`src/rtl/ifu.sv`:
```
// ifu -- instruction fetch unit for the RV64 core.
//
// Owns the architectural fetch PC, issues one word request at a time on the
// instruction bus and buffers returned words in a 2-entry {pc, insn} queue
// presented to decode. An execute-stage redirect (i_flush + i_pc_tgt) clears
// the queue, restarts fetch at the target and, if a response is still
// outstanding, drains that stale response before fetching again.
//
// Ports:
//   clk, rst                 single clock, synchronous active-high reset
//   i_flush, i_pc_tgt        redirect pulse and 62-bit word target
//   o_imem_req, o_imem_addr  request valid / word-aligned address
//   i_imem_ready             bus accepts the request this cycle
//   i_imem_rvalid, i_imem_rdata  response for the outstanding request
//   o_id_valid, o_id_pc, o_id_insn  queue head presented to decode
//   i_id_ready               decode consumes the head this cycle
module ifu #(
  parameter logic [63:0] RESET_PC = 64'h0000_0000_8000_0000
) (
  input  logic        clk,
  input  logic        rst,
  input  logic        i_flush,
  input  logic [61:0] i_pc_tgt,
  output logic        o_imem_req,
  output logic [63:0] o_imem_addr,
  input  logic        i_imem_ready,
  input  logic        i_imem_rvalid,
  input  logic [31:0] i_imem_rdata,
  output logic        o_id_valid,
  output logic [63:0] o_id_pc,
  output logic [31:0] o_id_insn,
  input  logic        i_id_ready
);

  typedef enum logic [1:0] {
    ST_IDLE  = 2'd0,
    ST_WAIT  = 2'd1,
    ST_DRAIN = 2'd2
  } state_t;

  state_t      state_r;
  state_t      state_nxt_s;
  logic [63:0] pc_r;
  logic [63:0] req_pc_r;
  logic [1:0]  count_r;
  logic        rd_ptr_r;
  logic        wr_ptr_r;
  logic [63:0] q_pc_r   [2];
  logic [31:0] q_insn_r [2];

  logic        imem_req_s;
  logic        accept_s;
  logic        push_s;
  logic        pop_s;

  // State register.
  always_ff @(posedge clk) begin
    if (rst) begin
      state_r <= ST_IDLE;
    end else begin
      state_r <= state_nxt_s;
    end
  end

  // Next-state logic; a response arriving together with a flush is simply
  // dropped, so rvalid always returns WAIT/DRAIN to IDLE.
  always_comb begin
    state_nxt_s = state_r;
    case (state_r)
      ST_IDLE: begin
        if (accept_s) begin
          state_nxt_s = ST_WAIT;
        end else begin
          state_nxt_s = ST_IDLE;
        end
      end
      ST_WAIT: begin
        if (i_imem_rvalid) begin
          state_nxt_s = ST_IDLE;
        end else if (i_flush) begin
          state_nxt_s = ST_DRAIN;
        end else begin
          state_nxt_s = ST_WAIT;
        end
      end
      ST_DRAIN: begin
        if (i_imem_rvalid) begin
          state_nxt_s = ST_IDLE;
        end else begin
          state_nxt_s = ST_DRAIN;
        end
      end
      default: begin
        state_nxt_s = ST_IDLE;
      end
    endcase
  end

  // Output/control decode: request gating, bus handshake, queue push/pop.
  always_comb begin
    imem_req_s = 1'b0;
    push_s     = 1'b0;
    case (state_r)
      ST_IDLE: begin
        imem_req_s = (count_r < 2'd2) && !i_flush && !rst;
      end
      ST_WAIT: begin
        push_s = i_imem_rvalid && !i_flush;
      end
      ST_DRAIN: begin
        push_s = 1'b0;
      end
      default: begin
        imem_req_s = 1'b0;
        push_s     = 1'b0;
      end
    endcase
    accept_s = imem_req_s && i_imem_ready;
    pop_s    = (count_r != 2'd0) && i_id_ready && !i_flush;
  end

  // PC, request PC, queue occupancy and pointers; flush overrides all.
  always_ff @(posedge clk) begin
    if (rst) begin
      pc_r     <= RESET_PC;
      req_pc_r <= 64'd0;
      count_r  <= 2'd0;
      rd_ptr_r <= 1'b0;
      wr_ptr_r <= 1'b0;
    end else if (i_flush) begin
      pc_r     <= {i_pc_tgt, 2'b00};
      count_r  <= 2'd0;
      rd_ptr_r <= 1'b0;
      wr_ptr_r <= 1'b0;
    end else begin
      if (accept_s) begin
        req_pc_r <= pc_r;
        pc_r     <= pc_r + 64'd4;
      end
      if (push_s) begin
        wr_ptr_r <= ~wr_ptr_r;
      end
      if (pop_s) begin
        rd_ptr_r <= ~rd_ptr_r;
      end
      case ({push_s, pop_s})
        2'b10:   count_r <= count_r + 2'd1;
        2'b01:   count_r <= count_r - 2'd1;
        default: count_r <= count_r;
      endcase
    end
  end

  // Queue payload; contents are only meaningful while counted as valid.
  always_ff @(posedge clk) begin
    if (push_s) begin
      q_pc_r[wr_ptr_r]   <= req_pc_r;
      q_insn_r[wr_ptr_r] <= i_imem_rdata;
    end
  end

  assign o_imem_req  = imem_req_s;
  assign o_imem_addr = pc_r;
  assign o_id_valid  = (count_r != 2'd0);
  assign o_id_pc     = q_pc_r[rd_ptr_r];
  assign o_id_insn   = q_insn_r[rd_ptr_r];

endmodule

```
`config.mk`:
```
export PLATFORM = ihp-sg13g2
export DESIGN_NAME = ifu
export DESIGN_NICKNAME = d
export VERILOG_FILES = /design/src/rtl/ifu.sv
export SDC_FILE = /design/constraint.sdc
export NUM_CORES = 1
export LEC_CHECK = 0
export BUFFER_PORTS_ARGS = -buffer_cell sg13g2_buf_2
export CAP_MARGIN = 10
export CORE_UTILIZATION = 55
export CTS_CLUSTER_SIZE = 6
export DETAILED_ROUTE_END_ITERATION = 10
export PLACE_DENSITY_LB_ADDON = 0.12
export SLEW_MARGIN = 10
export SYNTH_ARGS = -nofsm -noshare
export SYNTH_HDL_FRONTEND = slang
export SYNTH_SLANG_ARGS = --single-unit
export TNS_END_PERCENT = 1
```
`constraint.sdc`:
```
create_clock -name clk -period 1.9 [get_ports clk]
set_input_delay 0.19 -clock clk [delete_from_list [all_inputs] [get_ports clk]]
set_output_delay 0.19 -clock clk [all_outputs]
set_load 0.01 [all_outputs]
```
# After elaboration in Yosys (flattened, before gate mapping)
# Memory sizes are Yosys's and may differ from the RTL's. A register that Yosys moved wholly into a read port is not among the register bits.
# Index checks and enable logic that the tools add are counted.
[classes]
addsub = 3
order_cmp = 1
n_eq_ne = 4
muxes = 16
bitwise = 3
reduce_logical = 14
[op_table]
columns = ["op", "count"]
rows = [
  ["$mux 64", 2],
  ["$add 64x3->64 const B", 1],
  ["$mux 1", 9],
  ["$logic_and 1x1->1", 6],
  ["$mux 2", 3],
  ["$pmux 2 s3", 1],
  ["$reduce_bool 2->1", 3],
  ["$eq 2x1->1 const B", 2],
  ["$eq 2x2->1 const B", 2],
  ["$pmux 2 s2", 1],
  ["$not 1->1", 3],
  ["$add 2x1->2 const B", 1],
  ["$logic_not 1->1", 2],
  ["$logic_not 2->1", 1],
  ["$lt 2x2->1 const B", 1],
  ["$reduce_and 2->1", 1],
  ["$reduce_or 2->1", 1],
  ["$sub 2x1->2 const B", 1],
]
[totals]
ff_bits = 134
ramBits = 192
input_bits = 100
output_inout_bits = 162
elab_cells = 50
memories = 2
[memory_table]
columns = ["memory", "depth", "word_bits", "rd", "rd_ports_with_merged_regs", "write_ports", "line", "rtl"]
rows = [
  ["q_pc_r", 2, 64, 1, 1, 1, "48", "logic [63:0] q_pc_r [2];"],
  ["q_insn_r", 2, 32, 1, 1, 1, "49", "logic [31:0] q_insn_r [2];"],
]

# Longest topological paths before layout
# Gate-level depths: netlist (run 1).
[depth]
word_depth = 7
ltp_mapped = 10
mapped_depth_nobuf = 6

# Worst setup path after synthesis (run 1)
# Ideal clock, no wire load.
[synth_path]
path_kind = "register -> register"
startpoint = "reg pc_r[4] (netlist: o_imem_addr[4])"
endpoint = "reg pc_r[63] (netlist: o_imem_addr[63])"
setup_time_ns = 0.119
t_arrival_ns = 1.528
t_required_ns = 1.781
path_slack_ns = 0.253
stages_incl_launch_ff = 10
n_path_buf = 3
period_less_slack_ns = 1.647
path_cell_list = "dfrbpq_1 buf_8 nand4_1 or4_1 buf_4 or4_1 buf_1 nor3_1 mux2_1 a21o_1"
[synth_via]
elab_chain_cells = 3
[synth_lines]
columns = ["item", "line", "rtl"]
rows = [
  ["start, declared", "43", "logic [63:0] pc_r;"],
  ["start signal, assigned", "131", "pc_r <= {i_pc_tgt, 2'b00};"],
  ["start signal, assigned", "138", "pc_r <= pc_r + 64'd4;"],
  ["$add 64x3->64", "138", ""],
  ["$mux 64", "136", "if (accept_s) begin"],
  ["$mux 64", "130", "end else if (i_flush) begin"],
]
# Every way passes these cells. The select of a mux whose other input is x is not followed.
# A chain may end at the register's enable or synchronous reset.

# Worst setup path after layout (run 1)
[layout_path]
startpoint = "reg pc_r[4] (netlist: o_imem_addr[4])"
endpoint = "reg pc_r[28] (netlist: o_imem_addr[28])"
# Same word-level chain as after synthesis.

==> results of run 1 <==
## report_power, final
part           internal [mW]  switching [mW]  total [mW]
Sequential              9.49           0.152        9.64
Combinational          0.479           0.500       0.980
Clock                   4.60            2.15        6.74
Total                   14.6            2.80        17.4
## Yosys cell counts, types with 15 or more instances
| master | n |
|---|---|
| a22oi_1 | 21 |
| a21oi_1 | 108 |
| nor3_1 | 15 |
| nand3_1 | 29 |
| o21ai_1 | 42 |
| mux2_1 | 300 |
| nand2_1 | 193 |
| nand4_1 | 24 |
| nor4_1 | 15 |
| nor2_1 | 33 |
| nor2b_1 | 20 |
| dfrbpq_1 | 319 |
| buf_1 | 106 |
| or2_1 | 17 |
## routing by layer
metal	up-vias	GRT usage [%]	share of wire (%)
Metal3	210	17.9	46
Metal2	5145	26.6	52
Metal5	-	0	0.016
Metal4	4	0	2.1
Metal1	5975	-	-
## state kept, by name, summed over array words and instances (netlist names), named ones only
register and count:
count_r 2, o_imem_addr 62, q_insn_r 64, q_pc_r 124, rd_ptr_r 1, req_pc_r 62
state_r 2, wr_ptr_r 1
## worst register-to-register path: stages, from the launching register on
cell	delay, ns
dfrbpq_1	0.24
nand4_1	0.23
or4_2	0.39
buf_2	0.14
nor4_2	0.25
nand4_1	0.19
mux2_1	0.16
a21oi_1	0.07
## path summary, 6_finish.rpt
| kind | from | to | slack, ns |
|---|---|---|---|
| hold reg to reg | req_pc_r[58]$_SDFFE_PP0P_ | req_pc_r[58]$_SDFFE_PP0P_ | 0.31 |
| hold / removal | i_pc_tgt[49] | o_imem_addr[51]$_SDFFE_PP0P_ | 0.03 |
| setup / recovery | o_imem_addr[4]$_SDFFE_PP0P_ | o_imem_addr[28]$_SDFFE_PP0P_ | 0.11 |
| setup reg to reg | o_imem_addr[4]$_SDFFE_PP0P_ | o_imem_addr[28]$_SDFFE_PP0P_ | 0.11 |
## metrics by stage
step / setup WS [ns] / power (mW) / std cells / hold WS (ns)
floorplan: 0.253 / 10.2 / 1666 / 0.249
global placement: 0.195 / 10.7 / 1949 / 0.300
detailed placement: 0.104 / 10.7 / 1949 / 0.306
CTS: 0.0907 / 17.4 / 2017 / 0.00820
global route: 0.000591 / 17.8 / 2019 / 0.00401
finish: 0.112 / 17.4 / 2019 / 0.0311
## cell families (layout without fill, tap and decap cells)
group	after synthesis	count (layout)	synth area share (%)
AND/OR/NAND/NOR	382	382	11.8
flip-flops	319	319	56.9
multiplexers	300	300	19.8
AO/OA/AOI/OAI	187	187	6.58
buffers and inverters	135	488	3.84
XOR/XNOR	20	20	1.06
other	2	323	0.0528
## layout make-up
cell class / count / area [sq um]
flip-flops and latches: 319 / 15600
multi-input cells: 889 / 10800
tie cells: 323 / 2340
inverters: 13 / 70.8
fillers: 2187 / 13800
clock buffers: 65 / 2750
repair buffers: 408 / 3550
clock inverters: 2 / 16.3
## repair_timing
action,in CTS,in global routing
gates resized for setup,0,1
hold endpoints to repair,1,0
endpoints found under the setup margin,0,1
setup buffers,0,2
hold buffers,1,0
==> metrics.md, run 1 <==
| Metric | Value |
|---|---|
| Status | finished, final reports clean |
| Via density | roughly 5.6 |
| Syn Area/Cell | between 20 and 25 sq um |
| CP Buf/Inv Count | 1 |
| Largest net degree at the start of global routing | 9 |
| Boundary Pins | 262 |
| Top_reg_cell synth | dfrbpq_1 |
| Fin crit period | about 1.8 ns |
| Routed wl Metal4 | approximately 1200 um |
| GRT Total Usage | between 10% and 20% |
| Mapped Cells | 1345 |
| Drt first pass iters | 5 |
| Clock Latency Late Sink | between 0.3 and 0.4 ns |
| Mapped Area | ~27000 sq um |
| Leak Pwr | ~1100 nW |
| Wire per inst | around 28 um |
| Post-synthesis sequential area ratio | 56.9% |
| Deepest clock path buffer count | 3 |
| Die width | approximately 260 um |
| Crit-path leading delay family | simple AND/OR/NAND/NOR gates |
| CORE AREA | a little under 50000 sq um |
| Cell Chain, Critical Path | nand4_1, or4_2, buf_2, nor4_2, nand4_1, mux2_1, a21oi_1 |
| Cell mode on critical path | nand4_1 |
| Slew headroom | 79.9% |
| CTS sink cnt | 319 |
| Pwr dens | 494 nW/um^2 |
| Via Count | ~11000 |
| CTS root buf | buf_8 |
| CP Depth | 7 |
| Crit-path max FO | 8 |
| Final Max Slew Viols | 0 |
| CTS Buf Count | 63 |
| Placer Congestion | around 0.55 |
| Initial core utilization | between 50% and 60% |
| First-pass GRT wire length | around 86000 um |
| Post-route antenna net violation count | 0 |
| Die area | about 67000 sq um |
| CTS tree | done |
| Hold Fails Final Rpt | 0 |
| NumNets Final | 2117 |
| Top post-synthesis cells by area | dfrbpq_1, mux2_1, nand2_1, a21oi_1, buf_1 |
| Final Instance Area | around 35000 sq um |
| Pins over their fanout limit | 0 |
| Most frequent cells in the layout | dfrbpq_1, tiehi, mux2_1 |
| Yosys reg bits | between 300 and 400 |
| Tap cells | 0 |
| Arrival time worst endpoint | about 2.0 ns |
| Final setup fails | 0 |
| Critical path required time | between 2 and 2.5 ns |
| Detailed placer's ending HPWL | ~44000 um |
| Layout Utilization | approximately 72% |
| Crit path launch type | flop |
| Period utilization | 94.1% |
| Max incr delay on CP | 0.39 ns |
| Yosys cell types | 33 |
| Yosys top cell area share | a little under three fifths |
| Peak VDD IR | around 6.5 mV |
| Cells on worst reg2reg path | 7 |
| Critical Path End Type | flop |
| # rows | 58 |
| Hold Path Class | in2reg |
| Min-Delay Path Depth | 3 |
| Initial antenna violation count | 0 |
| Metal2 WL | slightly below 30000 um |
| MaxCap Viol Count | 0 |
| Layout cell share with drive strength beyond 1 | 17.5% |
| WS Path Type | reg2reg |
| Antenna cells | 0 |
| Least-Margin Pin Slew | between 0.5 and 0.6 ns |
| Drt total wl | 56700 um |
| Area leader, netlist | dfrbpq_1 |
| Setup_tns | 0 ns |
| RSZ-0062 raised after global routing | false |
| DRC Markers | 0 |
| Number of global-route vias before repair | 12100 |
| Slowest stage cell, crit path | or4_2 |
| Max Clk Rate | ~560 MHz |
| Worst clock skew | between 0.01 and 0.015 ns |
| Gr ovfl total | 0 |
| Ys Warns | 1 |
| Reg clk slew, reported paths | ~0.020 ns |
| Port bufs | 257 |
| Syn-to-layout area delta | 27.9% |
| DR iter-0 viols | 540 |
| Routed wl Metal3 | roughly 26000 um |
| Placed Area | 32400 sq um |
| Die H | ~260 um |
| H-tree Lvls | 3 |
Power figures use the tool's default switching activity.
==> inputs of run 2 (changes only) <==
==> constraint.sdc (replaced) <==
create_clock -name clk -period 1.9 [get_ports clk]
set_input_delay 0.095 -clock clk [delete_from_list [all_inputs] [get_ports clk]]
set_output_delay 0.095 -clock clk [all_outputs]
set_load 0.01 [all_outputs]
==> run 2 against run 1 <==
Effect of this change: via count rose by 2.3%; register-to-register slack better by 0.04 ns; utilization is 2.2 points higher; critical path type unchanged; sequential share of layout area down 1.3 points; cell count increased by 3.4%; worst hold slack worse by 0.0094 ns; combinational power is 10% higher; non-clock buffer count grew 68; sequential power barely moved; routed wire length up 2.8%.
==> metrics.md, run 2 (same netlist as run 1, synthesis figures left out) <==
| Metric | Value |
|---|---|
| CTS tree | done |
| Post-route antenna net violation count | 0 |
| Die area | around 67000 sq um |
| Setup_tns | 0 ns |
| Hold Path Class | in2reg |
| Status | finished, final reports clean |
| Dpl cells | 1950 |
| Largest net degree at the start of global routing | 9 |
| Most frequent cells in the layout | dfrbpq_1, tiehi, mux2_1 |
| Max incr delay on CP | 0.32 ns |
| Max FFs per register | 124 |
| RSZ-0062 raised after global routing | false |
| Clock Latency Late Sink | about 0.33 ns |
| Max Clk Rate | approximately 570 MHz |
| R2R setup slack | 0.16 ns |
| Arrival time worst endpoint | between 1.5 and 2 ns |
| DR iter-0 viols | approximately 690 |
| Die H | 259 um |
| Detailed placer's ending HPWL | 44900 um |
| Port bufs | 257 |
| Pwr dens | between 400 and 500 nW/um^2 |
| Fin crit period | about 1.7 ns |
| HP Start | i_pc_tgt[36] |
| Cell Chain, Critical Path | nand4_1, or4_1, buf_1, nor4_2, nand4_1, xor2_1, o21ai_1 |
| Peak VDD IR | 17.3 mV |
| Boundary Pins | 262 |
| Initial core utilization | a little under three fifths |
| Leak Pwr | around 1100 nW |
| CTS root buf | buf_8 |
| Critical path required time | 2.10 ns |
| Postcts setup bufs | 0 |
| Initial antenna violation count | 0 |
| Crit path launch type | flop |
| Setup WS pre-CTS | around 0.16 ns |
| Deepest clock path buffer count | 3 |
| Syn-to-layout area delta | 31.8% |
| Slew headroom | roughly 84% |
| Min-Delay Path Depth | 3 |
| Routed wl Metal4 | approximately 1600 um |
| Worst setup margin | approximately 0.16 ns |
| Reg-to-Reg End | o_imem_addr[41]$_SDFFE_PP0P_ |
| # rows | between 50 and 60 |
| Largest registers | q_pc_r: 124 flops, q_insn_r: 64 flops |
| CP Buf/Inv Count | 1 |
| CTS sink cnt | about 320 |
| Slowest stage cell, crit path | nor4_2 |
| Cells on worst reg2reg path | 7 |
| Tap cells | 0 |
| Worst clock skew | between 0.006 and 0.007 ns |
| Gr ovfl total | 0 |
| DRC Markers | 0 |
| Drt first pass iters | 5 |
| WS Path Type | reg2reg |
| Crit path from | o_imem_addr[27]$_SDFFE_PP0P_ |
| NumNets Final | between 2000 and 2500 |
| GRT Total Usage | approximately 11% |
| Via density | 5.56 |
| Layout cell share with drive strength beyond 1 | 16.7% |
| Die width | roughly 260 um |
| Pins over their fanout limit | 0 |
| Final setup fails | 0 |
| H-tree Lvls | 3 |
| Layout Utilization | between 70% and 80% |
| Period utilization | about nine tenths |
| Crit-path leading delay family | simple AND/OR/NAND/NOR gates |
| Routed wl Metal3 | around 26000 um |
| Number of global-route vias before repair | 12400 |
| Least-Margin Pin Slew | approximately 0.4 ns |
| Drt total wl | a little under 60000 um |
| Placer Congestion | 0.554 |
| Top reg by flops | q_pc_r |
| First-pass GRT wire length | approximately 88000 um |
| R2R Path Start | o_imem_addr[27]$_SDFFE_PP0P_ |
| MaxCap Viol Count | 0 |
| Final Max Slew Viols | 0 |
| Critical Path End Type | flop |
| CTS Buf Count | 63 |
| Hold Crit Endpoint | o_imem_addr[38]$_SDFFE_PP0P_ |
| Hold Fails Final Rpt | 0 |
| Cell mode on critical path | nand4_1 |
| Via Count | between 10000 and 15000 |
| Reg clk slew, reported paths | 0.02 ns |
| Metal2 WL | roughly 31000 um |
| Post-route insts no fill | ~2100 |
| Wire per inst | ~28 um |
| Antenna cells | 0 |
| Crit-path max FO | 7 |
| CORE AREA | about 50000 sq um |
-- run 2: cell count changes in the layout (fill, tap and decap cells not counted), sizes merged --
cell,before,now
buf,472,471
dlygate4sd3,1,70
-- run 2: final cells by class --
cell class	instances	area (sq um)
flip-flops and latches	319	15600
fillers	2041	12700
multi-input cells	889	10800
repair buffers	476	4610
clock buffers	65	2750
tie cells	323	2340
inverters	13	70.8
clock inverters	2	16.3
-- run 2: metal layers --
layer | global-route usage, % | share of wire (%)
Metal5 | 0.0470 | 0.24
Metal3 | 18.2 | 44
Metal2 | 27.6 | 53
Metal4 | 0.149 | 2.7
-- run 2: worst min-delay path: cells and delay by family --
kind / cells / cell delay (ns)
AO/OA/AOI/OAI: 2 / 0.14
buffers and inverters: 1 / 0.07
-- run 2: what timing repair did --
| item | CTS | global route |
|---|---|---|
| hold buffers | 69 | 1 |
| hold endpoints to repair | 103 | 1 |
| gates resized for setup | 0 | 1 |
| endpoints found under the setup margin | 0 | 2 |
-- run 2: power breakdown --
part | switching, mW | internal [mW]
Sequential | 0.156 | 9.49
Combinational | 0.527 | 0.553
Clock | 2.15 | 4.60
Total | 2.84 | 14.6
-- run 2: worst max-delay path by stage --
| stage | slack, ns | to | cells after the start |
|---|---|---|---|
| 3_3_place_gp | 0.20 | o_imem_addr[61]$_SDFFE_PP0P_ | 6 |
| 6_report | 0.16 | o_imem_addr[41]$_SDFFE_PP0P_ | 7 |
| 3_5_place_dp | 0.16 | o_imem_addr[41]$_SDFFE_PP0P_ | 7 |
| 2_1_floorplan | 0.25 | o_imem_addr[63]$_SDFFE_PP0P_ | 9 |
| 4_1_cts | 0.14 | o_imem_addr[41]$_SDFFE_PP0P_ | 7 |
| 5_1_grt | 0.001 | o_imem_addr[41]$_SDFFE_PP0P_ | 7 |
-- run 2: per-stage QoR --
| stage | hold WS [ns] | cell area, sq um | total power [mW] |
|---|---|---|---|
| after global routing | 0.00445 | 36200 | 17.9 |
| after detailed placement | 0.257 | 32300 | 10.7 |
| after global placement | 0.250 | 32300 | 10.6 |
| after floorplan | 0.154 | 29800 | 10.2 |
| after CTS | 0.000456 | 36200 | 17.5 |
| final | 0.0217 | 36200 | 17.5 |
==> inputs of run 3 (changes only) <==
PLACE_DENSITY_LB_ADDON = 0.15   (was 0.12)
==> run 3 against run 2 <==
Effect of this change: sequential power about the same; largest power group unchanged; die area did not move; critical endpoint is now o_imem_addr[61]$_SDFFE_PP0P_; count of clock-buffer cells in the layout is the same; critical path depth decreased by 1.
==> metrics.md, run 3 (same netlist as run 1, synthesis figures left out) <==
| Metric | Value |
|---|---|
| Crit-path leading delay family | simple AND/OR/NAND/NOR gates |
| Detailed placer's ending HPWL | ~45000 um |
| Post-route insts no fill | 2084 |
| Cells on worst reg2reg path | 6 |
| Wire per inst | between 20 and 30 um |
| Syn-to-layout area delta | 31.7% |
| Die area | around 67000 sq um |
| Cell mode on critical path | or4_1 |
| Crit path launch type | flop |
| Period utilization | about 93% |
| Hold Fails Final Rpt | 0 |
| Post-route antenna net violation count | 0 |
| Cell Chain, Critical Path | nand3_1, or4_1, or4_1, nor4_1, mux2_1, o21ai_1 |
| Layout cell share with drive strength beyond 1 | 16.5% |
| Placed Area | 32300 sq um |
| Routed wl Metal3 | around 26000 um |
| Critical path required time | ~2.1 ns |
| Antenna cells | 0 |
| Crit path from | o_imem_addr[20]$_SDFFE_PP0P_ |
| Via density | ~5.6 |
| Max Clk Rate | about 570 MHz |
| Reg-to-Reg End | o_imem_addr[61]$_SDFFE_PP0P_ |
| Largest registers | q_pc_r: 124 flops, q_insn_r: 64 flops |
| Pins over their fanout limit | 0 |
| Die H | 259 um |
| Port bufs | about 260 |
| CTS root buf | buf_8 |
| Peak VDD IR | between 9 and 10 mV |
| Setup_tns | 0 ns |
| DRC Markers | 0 |
| Deepest clock path buffer count | 3 |
| Pwr dens | 482 nW/um^2 |
| Dpl cells | 1947 |
| Post-cts sizing count | 0 |
| CORE AREA | between 40000 and 50000 sq um |
| First-pass GRT wire length | about 90000 um |
| CTS sink cnt | ~320 |
| Die width | 259 um |
| NumNets Final | ~2200 |
| Critical Path End Type | flop |
| Via Count | roughly 12000 |
| Hold Path Class | in2reg |
| HP Start | i_pc_tgt[7] |
| R2R Path Start | o_imem_addr[20]$_SDFFE_PP0P_ |
| Clock Latency Late Sink | 0.32 ns |
| CP Buf/Inv Count | 0 |
| Max incr delay on CP | about 0.38 ns |
| Gr ovfl total | 0 |
| Least-Margin Pin Slew | approximately 0.58 ns |
| Final Max Slew Viols | 0 |
| CTS tree | done |
| Number of global-route vias before repair | 12400 |
| Metal2 WL | 31000 um |
| Max FFs per register | 124 |
| Slowest stage cell, crit path | or4_1 |
| Tap cells | 0 |
| Largest net degree at the start of global routing | 9 |
| Status | finished, final reports clean |
| Leak Pwr | about 1100 nW |
| H-tree Lvls | 3 |
| Top reg by flops | q_pc_r |
| Min-Delay Path Depth | 3 |
| # rows | slightly below 60 |
| Most frequent cells in the layout | dfrbpq_1, tiehi, mux2_1 |
| RSZ-0062 raised after global routing | false |
| DR iter-0 viols | between 700 and 800 |
| Final setup fails | 0 |
| Initial core utilization | 56.2% |
| Reg clk slew, reported paths | approximately 0.030 ns |
| CTS Buf Count | 63 |
| Boundary Pins | 262 |
| MaxCap Viol Count | 0 |
| Drt total wl | approximately 59000 um |
| Slew headroom | 76.7% |
| Routed wl Metal4 | around 1800 um |
| Final Instance Area | around 36000 sq um |
| Hold Crit Endpoint | o_imem_addr[9]$_SDFFE_PP0P_ |
| Crit-path max FO | 8 |
| WS Path Type | reg2reg |
| Drt first pass iters | 4 |
| Worst clock skew | 0.00781 ns |
| R2R setup slack | around 0.14 ns |
| Fin crit period | 1.76 ns |
| Placer Congestion | roughly 0.55 |
| GRT Total Usage | 11.4% |
| Arrival time worst endpoint | 1.95 ns |
| Initial antenna violation count | 0 |
run 3: cell types whose count changed in the layout (fill, tap and decap cells not counted), sizes merged:
| cell | delta |
|---|---|
| dlygate4sd3 | -2 |
| buf | -1 |
run 3: cell type report:
cell class                      instances  area (sq um)
Timing Repair Buffer                  473          4590
Clock buffer                           65          2750
Multi-Input combinational cell        889         10800
Clock inverter                          2          16.3
Sequential cell                       319         15600
Fill cell                            2090         12700
Tie cell                              323          2340
Inverter                               13          70.8
run 3: stage by stage:
step / utilization [%] / hold WS, ns / total power, mW / setup WS (ns)
after floorplan: - / 0.154 / 10.2 / 0.253
after global placement: 66.0 / 0.245 / 10.6 / 0.108
after detailed placement: 66.0 / 0.250 / 10.7 / 0.106
after CTS: 73.9 / 0.00132 / 17.5 / 0.0929
after global routing: 74.0 / 0.00530 / 17.9 / 0.00160
final: 74.0 / 0.0253 / 17.4 / 0.139
run 3: worst max path at each step:
| stage | cells past startpoint | slack [ns] | end |
|---|---|---|---|
| global placement | 5 | 0.11 | q_insn_r[1][15]$_DFFE_PP_ |
| CTS | 5 | 0.09 | q_pc_r[1][56]$_DFFE_PP_ |
| global route | 7 | 0.002 | o_imem_addr[32]$_SDFFE_PP0P_ |
| detailed placement | 7 | 0.11 | o_imem_addr[41]$_SDFFE_PP0P_ |
| floorplan | 9 | 0.25 | o_imem_addr[63]$_SDFFE_PP0P_ |
| finish | 6 | 0.14 | o_imem_addr[61]$_SDFFE_PP0P_ |
run 3: power breakdown:
group	switching [mW]	internal, mW	total, mW
Combinational	0.526	0.550	1.08
Sequential	0.156	9.49	9.65
Clock	2.12	4.60	6.72
Total	2.81	14.6	17.4
run 3: worst register-to-register path: stages (launching register included):
cell and delay [ns]:
dfrbpq_1 0.25, nand3_1 0.20, or4_1 0.38, or4_1 0.34, nor4_1 0.21, mux2_1 0.20, o21ai_1 0.04
run 3: what timing repair did:
action | 4_1_cts | 5_1_grt
setup buffers | 0 | 2
hold endpoints to repair | 100 | 1
hold buffers | 67 | 1
endpoints found under the setup margin | 0 | 1
run 3: metal layers:
metal / share of wire (%) / global-route usage [%] / vias to the layer above
Metal1: - / - / 6120
Metal2: 53 / 27.8 / 5338
Metal3: 44 / 18.2 / 268
Metal4: 3.0 / 0.323 / 5
Metal5: 0.12 / 0 / -
